--- src/rtl/mips_mem_responder_if.sv ---
// Bus between the MIPS core / boot loader and the memory responder.
// The responder sits on the slave modport; the core and the loader drive the master side.
interface mips_mem_responder_if #(
    parameter int WIDTH = 8
);
    // Processor side
    logic             memread;
    logic             memwrite;
    logic [WIDTH-1:0] adr;
    logic [WIDTH-1:0] writedata;
    logic [WIDTH-1:0] memdata;

    // Boot-load stream. A byte moves on a rising edge where ld_valid and
    // ld_ready are both 1. ld_ready never depends on ld_valid.
    // ld_data and ld_last are only looked at in a cycle where ld_valid is 1.
    logic             ld_valid;
    logic [7:0]       ld_data;
    logic             ld_last;
    logic             ld_ready;

    // Control, memory-mapped output and debug
    logic             cpu_reset;
    logic [WIDTH-1:0] io_out;
    logic             io_strobe;
    logic             fsm_state;   // 0 = LOAD, 1 = RUN

    modport master (
        output memread, memwrite, adr, writedata, ld_valid, ld_data, ld_last,
        input  memdata, ld_ready, cpu_reset, io_out, io_strobe, fsm_state
    );

    modport slave (
        input  memread, memwrite, adr, writedata, ld_valid, ld_data, ld_last,
        output memdata, ld_ready, cpu_reset, io_out, io_strobe, fsm_state
    );
endinterface

--- src/rtl/mips_mem_responder.sv ---
// Byte memory for a small MIPS core. The memory is loaded from a byte stream while the core
// is held in reset, then serves zero-latency reads plus one memory-mapped output register.
module mips_mem_responder #(
    parameter int               WIDTH  = 8,
    parameter logic [WIDTH-1:0] IO_ADR = 8'hFF
) (
    input logic                  clk,
    input logic                  reset,
    mips_mem_responder_if.slave  bus
);
    localparam int DEPTH = 1 << WIDTH;

    typedef enum logic {
        LOAD = 1'b0,
        RUN  = 1'b1
    } state_e;

    state_e           state_q, state_d;
    logic [WIDTH-1:0] ptr_q, ptr_d;
    logic [WIDTH-1:0] io_out_q, io_out_d;
    logic             io_strobe_q, io_strobe_d;
    logic [WIDTH-1:0] mem_q [DEPTH];

    logic             io_hit;
    logic             mem_we;
    logic [WIDTH-1:0] mem_wadr;
    logic [WIDTH-1:0] mem_wdata;

    assign io_hit = (bus.adr == IO_ADR);

    always_comb begin
        state_d     = state_q;
        ptr_d       = ptr_q;
        io_out_d    = io_out_q;
        io_strobe_d = 1'b0;
        mem_we      = 1'b0;
        mem_wadr    = ptr_q;
        mem_wdata   = WIDTH'(bus.ld_data);
        case (state_q)
            LOAD: begin
                if (bus.ld_valid) begin
                    mem_we = 1'b1;
                    ptr_d  = ptr_q + WIDTH'(1);
                    if (bus.ld_last) begin
                        state_d = RUN;
                    end
                end
            end
            RUN: begin
                if (bus.memwrite) begin
                    if (io_hit) begin
                        io_out_d    = bus.writedata;
                        io_strobe_d = 1'b1;
                    end else begin
                        mem_we    = 1'b1;
                        mem_wadr  = bus.adr;
                        mem_wdata = bus.writedata;
                    end
                end
            end
            default: state_d = LOAD;
        endcase
    end

    always_ff @(posedge clk) begin
        if (reset) begin
            state_q     <= LOAD;
            ptr_q       <= '0;
            io_out_q    <= '0;
            io_strobe_q <= 1'b0;
        end else begin
            state_q     <= state_d;
            ptr_q       <= ptr_d;
            io_out_q    <= io_out_d;
            io_strobe_q <= io_strobe_d;
        end
    end

    // The array keeps its contents through reset; only the write is gated so a
    // transfer coincident with reset is dropped.
    always_ff @(posedge clk) begin
        if (mem_we && !reset) begin
            mem_q[mem_wadr] <= mem_wdata;
        end
    end

    always_comb begin
        bus.memdata = '0;
        if (state_q == RUN && bus.memread) begin
            bus.memdata = io_hit ? io_out_q : mem_q[bus.adr];
        end
    end

    assign bus.ld_ready  = (state_q == LOAD);
    assign bus.cpu_reset = (state_q == LOAD);
    assign bus.io_out    = io_out_q;
    assign bus.io_strobe = io_strobe_q;
    assign bus.fsm_state = state_q;
endmodule

--- src/flat_wrapper.sv ---
// flat-port wrapper written by rule: the top's interface ports become plain ports
module mips_mem_responder_flat 
#(
    parameter int               WIDTH  = 8,
    parameter logic [WIDTH-1:0] IO_ADR = 8'hFF
)
  (clk, reset, bus_memread, bus_memwrite, bus_adr, bus_writedata, bus_ld_valid, bus_ld_data, bus_ld_last, bus_memdata, bus_ld_ready, bus_cpu_reset, bus_io_out, bus_io_strobe, bus_fsm_state);
  mips_mem_responder_if #(.WIDTH(WIDTH)) bus_i ();
  input logic clk;
  input logic reset;
  input wire logic [$bits(bus_i.memread)-1:0] bus_memread;
  input wire logic [$bits(bus_i.memwrite)-1:0] bus_memwrite;
  input wire logic [$bits(bus_i.adr)-1:0] bus_adr;
  input wire logic [$bits(bus_i.writedata)-1:0] bus_writedata;
  input wire logic [$bits(bus_i.ld_valid)-1:0] bus_ld_valid;
  input wire logic [$bits(bus_i.ld_data)-1:0] bus_ld_data;
  input wire logic [$bits(bus_i.ld_last)-1:0] bus_ld_last;
  output wire logic [$bits(bus_i.memdata)-1:0] bus_memdata;
  output wire logic [$bits(bus_i.ld_ready)-1:0] bus_ld_ready;
  output wire logic [$bits(bus_i.cpu_reset)-1:0] bus_cpu_reset;
  output wire logic [$bits(bus_i.io_out)-1:0] bus_io_out;
  output wire logic [$bits(bus_i.io_strobe)-1:0] bus_io_strobe;
  output wire logic [$bits(bus_i.fsm_state)-1:0] bus_fsm_state;
  assign bus_i.memread = bus_memread;
  assign bus_i.memwrite = bus_memwrite;
  assign bus_i.adr = bus_adr;
  assign bus_i.writedata = bus_writedata;
  assign bus_i.ld_valid = bus_ld_valid;
  assign bus_i.ld_data = bus_ld_data;
  assign bus_i.ld_last = bus_ld_last;
  assign bus_memdata = bus_i.memdata;
  assign bus_ld_ready = bus_i.ld_ready;
  assign bus_cpu_reset = bus_i.cpu_reset;
  assign bus_io_out = bus_i.io_out;
  assign bus_io_strobe = bus_i.io_strobe;
  assign bus_fsm_state = bus_i.fsm_state;
  mips_mem_responder #(.WIDTH(WIDTH), .IO_ADR(IO_ADR)) u_core (.clk(clk), .reset(reset), .bus(bus_i));
endmodule
--- config.mk ---
export PLATFORM = ihp-sg13g2
export DESIGN_NAME = mips_mem_responder_flat
export DESIGN_NICKNAME = d
export VERILOG_FILES = /design/src/rtl/mips_mem_responder_if.sv /design/src/rtl/mips_mem_responder.sv /design/src/flat_wrapper.sv
export SDC_FILE = /design/constraint.sdc
export NUM_CORES = 2
export LEC_CHECK = 0
export ABC_AREA = 1
export BUFFER_PORTS_ARGS = -buffer_cell sg13g2_buf_4
export CAP_MARGIN = 20
export CORE_UTILIZATION = 55
export DETAILED_ROUTE_END_ITERATION = 8
export MAX_ROUTING_LAYER = Metal4
export PLACE_DENSITY = 0.85
export SYNTH_ARGS = -nofsm -noshare
export SYNTH_HDL_FRONTEND = slang
export SYNTH_SLANG_ARGS = --single-unit
--- constraint.sdc ---
create_clock -name clk -period 2.7 [get_ports clk]
set_clock_uncertainty 0.2 [all_clocks]
set_input_delay 0.405 -clock clk [delete_from_list [all_inputs] [get_ports clk]]
set_output_delay 0.405 -clock clk [all_outputs]
set_load 0.02 [all_outputs]
==> impl_metrics.prom <==
# TYPE chip_impl_metric gauge
chip_impl_info{name="status",value="finished, violations left"} 1
chip_impl_info{name="failed_checks",value="max-fanout violations, negative setup slack"} 1
chip_impl_metric{name="synthDominantCellAreaShare",unit="%"} 52.4
chip_impl_metric{name="layout-drive-gt1-share",unit="%"} 16.0
chip_impl_info{name="criticalPathCategory",value="in -> out"} 1
chip_impl_metric{name="layout.cell_area.non_filler",unit="mm²"} 0.241
chip_impl_metric{name="finalWorstPathRequiredPeriod",unit="ns"} 3.03
chip_impl_metric{name="metal4_wirelength",unit="µm"} 70000
chip_impl_metric{name="hold_viol",unit=""} 0
chip_impl_metric{name="taps",unit=""} 0
chip_impl_info{name="min_to",value="u_core.mem_q[87][6]$_DFFE_PP_"} 1
chip_impl_metric{name="ys_warn_count",unit=""} 1
chip_impl_metric{name="synth_cell_types",unit=""} 31
chip_impl_info{name="worst_hold_path_class",value="reg -> reg"} 1
chip_impl_metric{name="fanout_violations",unit=""} 1
chip_impl_metric{name="cts_made_buffers",unit=""} 340
chip_impl_metric{name="worst_slew_margin_rel",unit="%"} 81.7
chip_impl_metric{name="finalWorstSetupSlack",unit="ns"} -0.335
chip_impl_metric{name="maximum_clock_path_buffer_count",unit=""} 4
chip_impl_metric{name="cellLeakagePower",unit="nW"} 9010
chip_impl_info{name="setup_repair_after_global_routing_missed_its_margin",value="yes"} 1
chip_impl_metric{name="final_net_count",unit=""} 15600
chip_impl_info{name="critical_path.reg2reg.endpoint",value="u_core.mem_q[16][4]$_DFFE_PP_"} 1
chip_impl_info{name="worstSetupStartpointType",value="input pin"} 1
chip_impl_metric{name="placedCellCount",unit=""} 15200
chip_impl_metric{name="post-dp-hpwl",unit="µm"} 364000
chip_impl_metric{name="initial_core_util",unit="%"} 55.3
chip_impl_metric{name="gp_congestion",unit=""} 0.655
chip_impl_metric{name="setup_viol",unit=""} 8
chip_impl_metric{name="drv_cap",unit=""} 0
chip_impl_metric{name="clock_sinks",unit=""} 2066
chip_impl_metric{name="vdd_ir_drop_max",unit="V"} 0.0154
chip_impl_metric{name="maximum_number_of_pins_on_one_net_before_global_route_repair",unit=""} 17
chip_impl_metric{name="vias",unit=""} 103000
chip_impl_metric{name="route.layer.metal2.wl",unit="µm"} 238000
chip_impl_metric{name="seq_area_frac_synth",unit="%"} 52.4
chip_impl_metric{name="hold_depth",unit=""} 2
chip_impl_metric{name="fin_crit_sh",unit="%"} 112
chip_impl_metric{name="syn_area",unit="mm²"} 0.193
chip_impl_metric{name="worstSkewPairLatency",unit="ns"} 0.47
chip_impl_metric{name="port_buffers",unit=""} 49
chip_impl_metric{name="detailedRoute.firstIterationViolations",unit=""} 11300
chip_impl_metric{name="finalNonFillerCells",unit=""} 15600
chip_impl_metric{name="syn_to_final_growth",unit="%"} 24.8
chip_impl_metric{name="antenna_found_initial",unit=""} 0
chip_impl_metric{name="first_pass_iters",unit=""} 6
chip_impl_metric{name="aggregate_negative_setup_slack",unit="ns"} -2.18
chip_impl_metric{name="htree_levels",unit=""} 6
chip_impl_metric{name="grt_pass1_wl",unit="µm"} 763000
chip_impl_metric{name="timing_max_transition_violations_final",unit=""} 0
chip_impl_metric{name="synth.ff_latch_count",unit=""} 2066
chip_impl_metric{name="power_per_cell_area",unit="mW/mm²"} 320
chip_impl_metric{name="viasPerCell",unit=""} 6.61
chip_impl_info{name="tritoncts",value="built"} 1
chip_impl_info{name="synth_flop_cell",value="sg13g2_dfrbpq_1"} 1
chip_impl_metric{name="worst-r2r-cell-count",unit=""} 13
chip_impl_metric{name="coreArea",unit="mm²"} 0.349
chip_impl_metric{name="die_width",unit="µm"} 627
chip_impl_metric{name="post-route-drc-count",unit=""} 0
chip_impl_metric{name="transition_time_of_the_tightest_slew_check_pin",unit="ns"} 0.458
chip_impl_metric{name="grt_usage",unit="%"} 22.5
chip_impl_info{name="setup.worst_path.end_class",value="output pin"} 1
chip_impl_metric{name="worst-r2r-setup-slack",unit="ns"} 0.40
chip_impl_metric{name="post_synth_inst_count",unit=""} 12000
chip_impl_metric{name="critPathMaxFanout",unit=""} 8
chip_impl_metric{name="grt_pass1_vias",unit=""} 95600
chip_impl_metric{name="io_pins",unit=""} 50
chip_impl_metric{name="wl_metal3",unit="µm"} 223000
chip_impl_metric{name="achievable-frequency",unit="MHz"} 330
chip_impl_metric{name="wl",unit="µm"} 531000
chip_impl_metric{name="floorplan.die_area",unit="mm²"} 0.394
chip_impl_metric{name="cts.clk_slew.worst_paths",unit="ns"} 0.02
chip_impl_info{name="ctsRootBufferMaster",value="sg13g2_buf_16"} 1
chip_impl_metric{name="route.detailed.wl_per_inst",unit="µm"} 34.0
chip_impl_info{name="synth_top_area_cell",value="sg13g2_dfrbpq_1"} 1
chip_impl_metric{name="worst-endpoint-required",unit="ns"} 2.10
chip_impl_info{name="worst_r2r_startpoint",value="u_core.bus.fsm_state$_SDFF_PP0_"} 1
chip_impl_metric{name="worstPathArrival",unit="ns"} 2.43
chip_impl_info{name="synth.area.top_cells",value="sg13g2_dfrbpq_1, sg13g2_o21ai_1, sg13g2_nand2_1, sg13g2_buf_8, sg13g2_nand3_1"} 1
chip_impl_metric{name="std_cell_rows",unit=""} 156
chip_impl_info{name="final_common_cell",value="sg13g2_nand2_1"} 1
chip_impl_metric{name="die-height",unit="µm"} 627
chip_impl_metric{name="grt_remaining_overflow",unit=""} 0
chip_impl_info{name="hold_path.startpoint",value="u_core.mem_q[87][6]$_DFFE_PP_"} 1
chip_impl_metric{name="detailed_place.area",unit="mm²"} 0.221
chip_impl_metric{name="final_antenna_net_count",unit=""} 0
chip_impl_info{name="most-common-layout-cells",value="sg13g2_nand2_1, sg13g2_o21ai_1, sg13g2_tiehi, sg13g2_dfrbpq_1, sg13g2_nand3_1"} 1
chip_impl_metric{name="synthesis.area_per_instance",unit="µm²"} 16.1
-- flip-flops by register name (all words and copies together) (netlist names) --
| signal | cells |
|---|---|
| u_core.bus.io_out | 8 |
| u_core.bus.fsm_state | 1 |
| u_core.ptr_q | 8 |
| u_core.bus.io_strobe | 1 |
| u_core.mem_q | 2048 |
-- cell usage after synthesis (3+ instances only) --
| cell type | number |
|---|---|
| sg13g2_nand2b_2 | 3 |
| sg13g2_o21ai_1 | 2463 |
| sg13g2_nand2b_1 | 539 |
| sg13g2_nor2b_1 | 73 |
| sg13g2_nand3b_1 | 102 |
| sg13g2_buf_2 | 269 |
| sg13g2_nand2_1 | 2730 |
| sg13g2_nor2_2 | 31 |
| sg13g2_buf_16 | 25 |
| sg13g2_nand2_2 | 226 |
| sg13g2_inv_1 | 503 |
| sg13g2_a21oi_2 | 3 |
| sg13g2_a21oi_1 | 616 |
| sg13g2_a22oi_1 | 37 |
| sg13g2_a21o_1 | 7 |
| sg13g2_buf_4 | 325 |
| sg13g2_buf_8 | 416 |
| sg13g2_nor2_1 | 393 |
| sg13g2_inv_2 | 9 |
| sg13g2_buf_1 | 217 |
| sg13g2_nand4_1 | 13 |
| sg13g2_nand3_1 | 847 |
| sg13g2_dfrbpq_1 | 2066 |
| sg13g2_nor3_1 | 53 |
| sg13g2_a221oi_1 | 5 |
-- per-stage QoR --
step,setup slack (ns),util [%],hold slack (ns),power [mW]
after floorplan,0.385,-,0.0594,45.3
after global placement,-0.910,63.2,0.0731,47.7
after detailed placement,-0.944,63.2,0.0780,47.8
after CTS,-0.234,68.6,0.00210,76.2
after global routing,-0.477,69.0,0.0641,78.2
final,-0.335,69.0,0.0826,77.1
-- report_power, final --
group / total, mW / switching, mW / internal, mW
Clock: 28.8 / 9.93 / 18.9
Sequential: 42.6 / 0.253 / 42.3
Combinational: 5.71 / 3.51 / 2.20
Total: 77.1 / 13.7 / 63.4
-- routing by layer --
layer | global-route usage [%] | up-vias | share of wire (%)
Metal5 | - | - | 0
Metal3 | 24.9 | 8523 | 42
Metal2 | 39.9 | 48500 | 45
Metal1 | - | 46200 | -
Metal4 | 2.20 | 0 | 13
-- worst max path at each step --
stage / start / end / slack, ns / depth (start not counted)
2_1_floorplan: bus_adr[2] / bus_memdata[5] / 0.39 / 16
3_3_place_gp: bus_adr[0] / bus_memdata[3] / -0.91 / 20
3_5_place_dp: bus_adr[0] / bus_memdata[3] / -0.94 / 20
4_1_cts: u_core.mem_q[56][3]$_DFFE_PP_ / bus_memdata[3] / -0.23 / 12
5_1_grt: bus_adr[2] / bus_memdata[3] / -0.48 / 20
6_report: bus_adr[2] / bus_memdata[3] / -0.33 / 20
-- cell type report --
cell class                 instances  area, µm²
fill                           13800     108000
sequential                      2066     101000
multi-input combinational       8148      70000
timing repair buffer            2459      35900
clock buffer                     350      15900
tie                             2066      15000
inverter                         514       2870
antenna                            1       5.44
-- cell families after synthesis --
family          Yosys count  synth area share (%)
mux                       1               0.00940
simple gates           5016                  21.1
compound gates         3131                  14.8
flops                  2066                  52.4
other cells               1               0.00376
buf+inv                1766                  11.7
-- repair_timing --
| action | CTS | global route |
|---|---|---|
| pin swaps | 132 | 140 |
| endpoints found under the setup margin | 8 | 8 |
| gates resized for setup | 404 | 209 |
| setup buffers | 32 | 34 |
| hold buffers | 14 | 0 |
| endpoints found under the hold margin | 19 | 0 |
-- critical path, stage by stage --
cell and delay (ns):
sg13g2_buf_16 0.07, sg13g2_buf_1 0.08, sg13g2_nand2_2 0.06, sg13g2_inv_4 0.06, sg13g2_buf_4 0.13, sg13g2_buf_8 0.11, sg13g2_buf_8 0.10, sg13g2_buf_1 0.08
sg13g2_nand2b_1 0.07, sg13g2_nand3_1 0.06, sg13g2_nand3_1 0.11, sg13g2_nand3_1 0.11, sg13g2_nand3_1 0.30, sg13g2_nand2_2 0.13, sg13g2_nand2_2 0.07, sg13g2_nand2_1 0.06
sg13g2_nand2_2 0.07, sg13g2_nor2_2 0.12, sg13g2_nor2_2 0.11, sg13g2_buf_8 0.10
No activity file was read; power rests on OpenSTA's default activity.
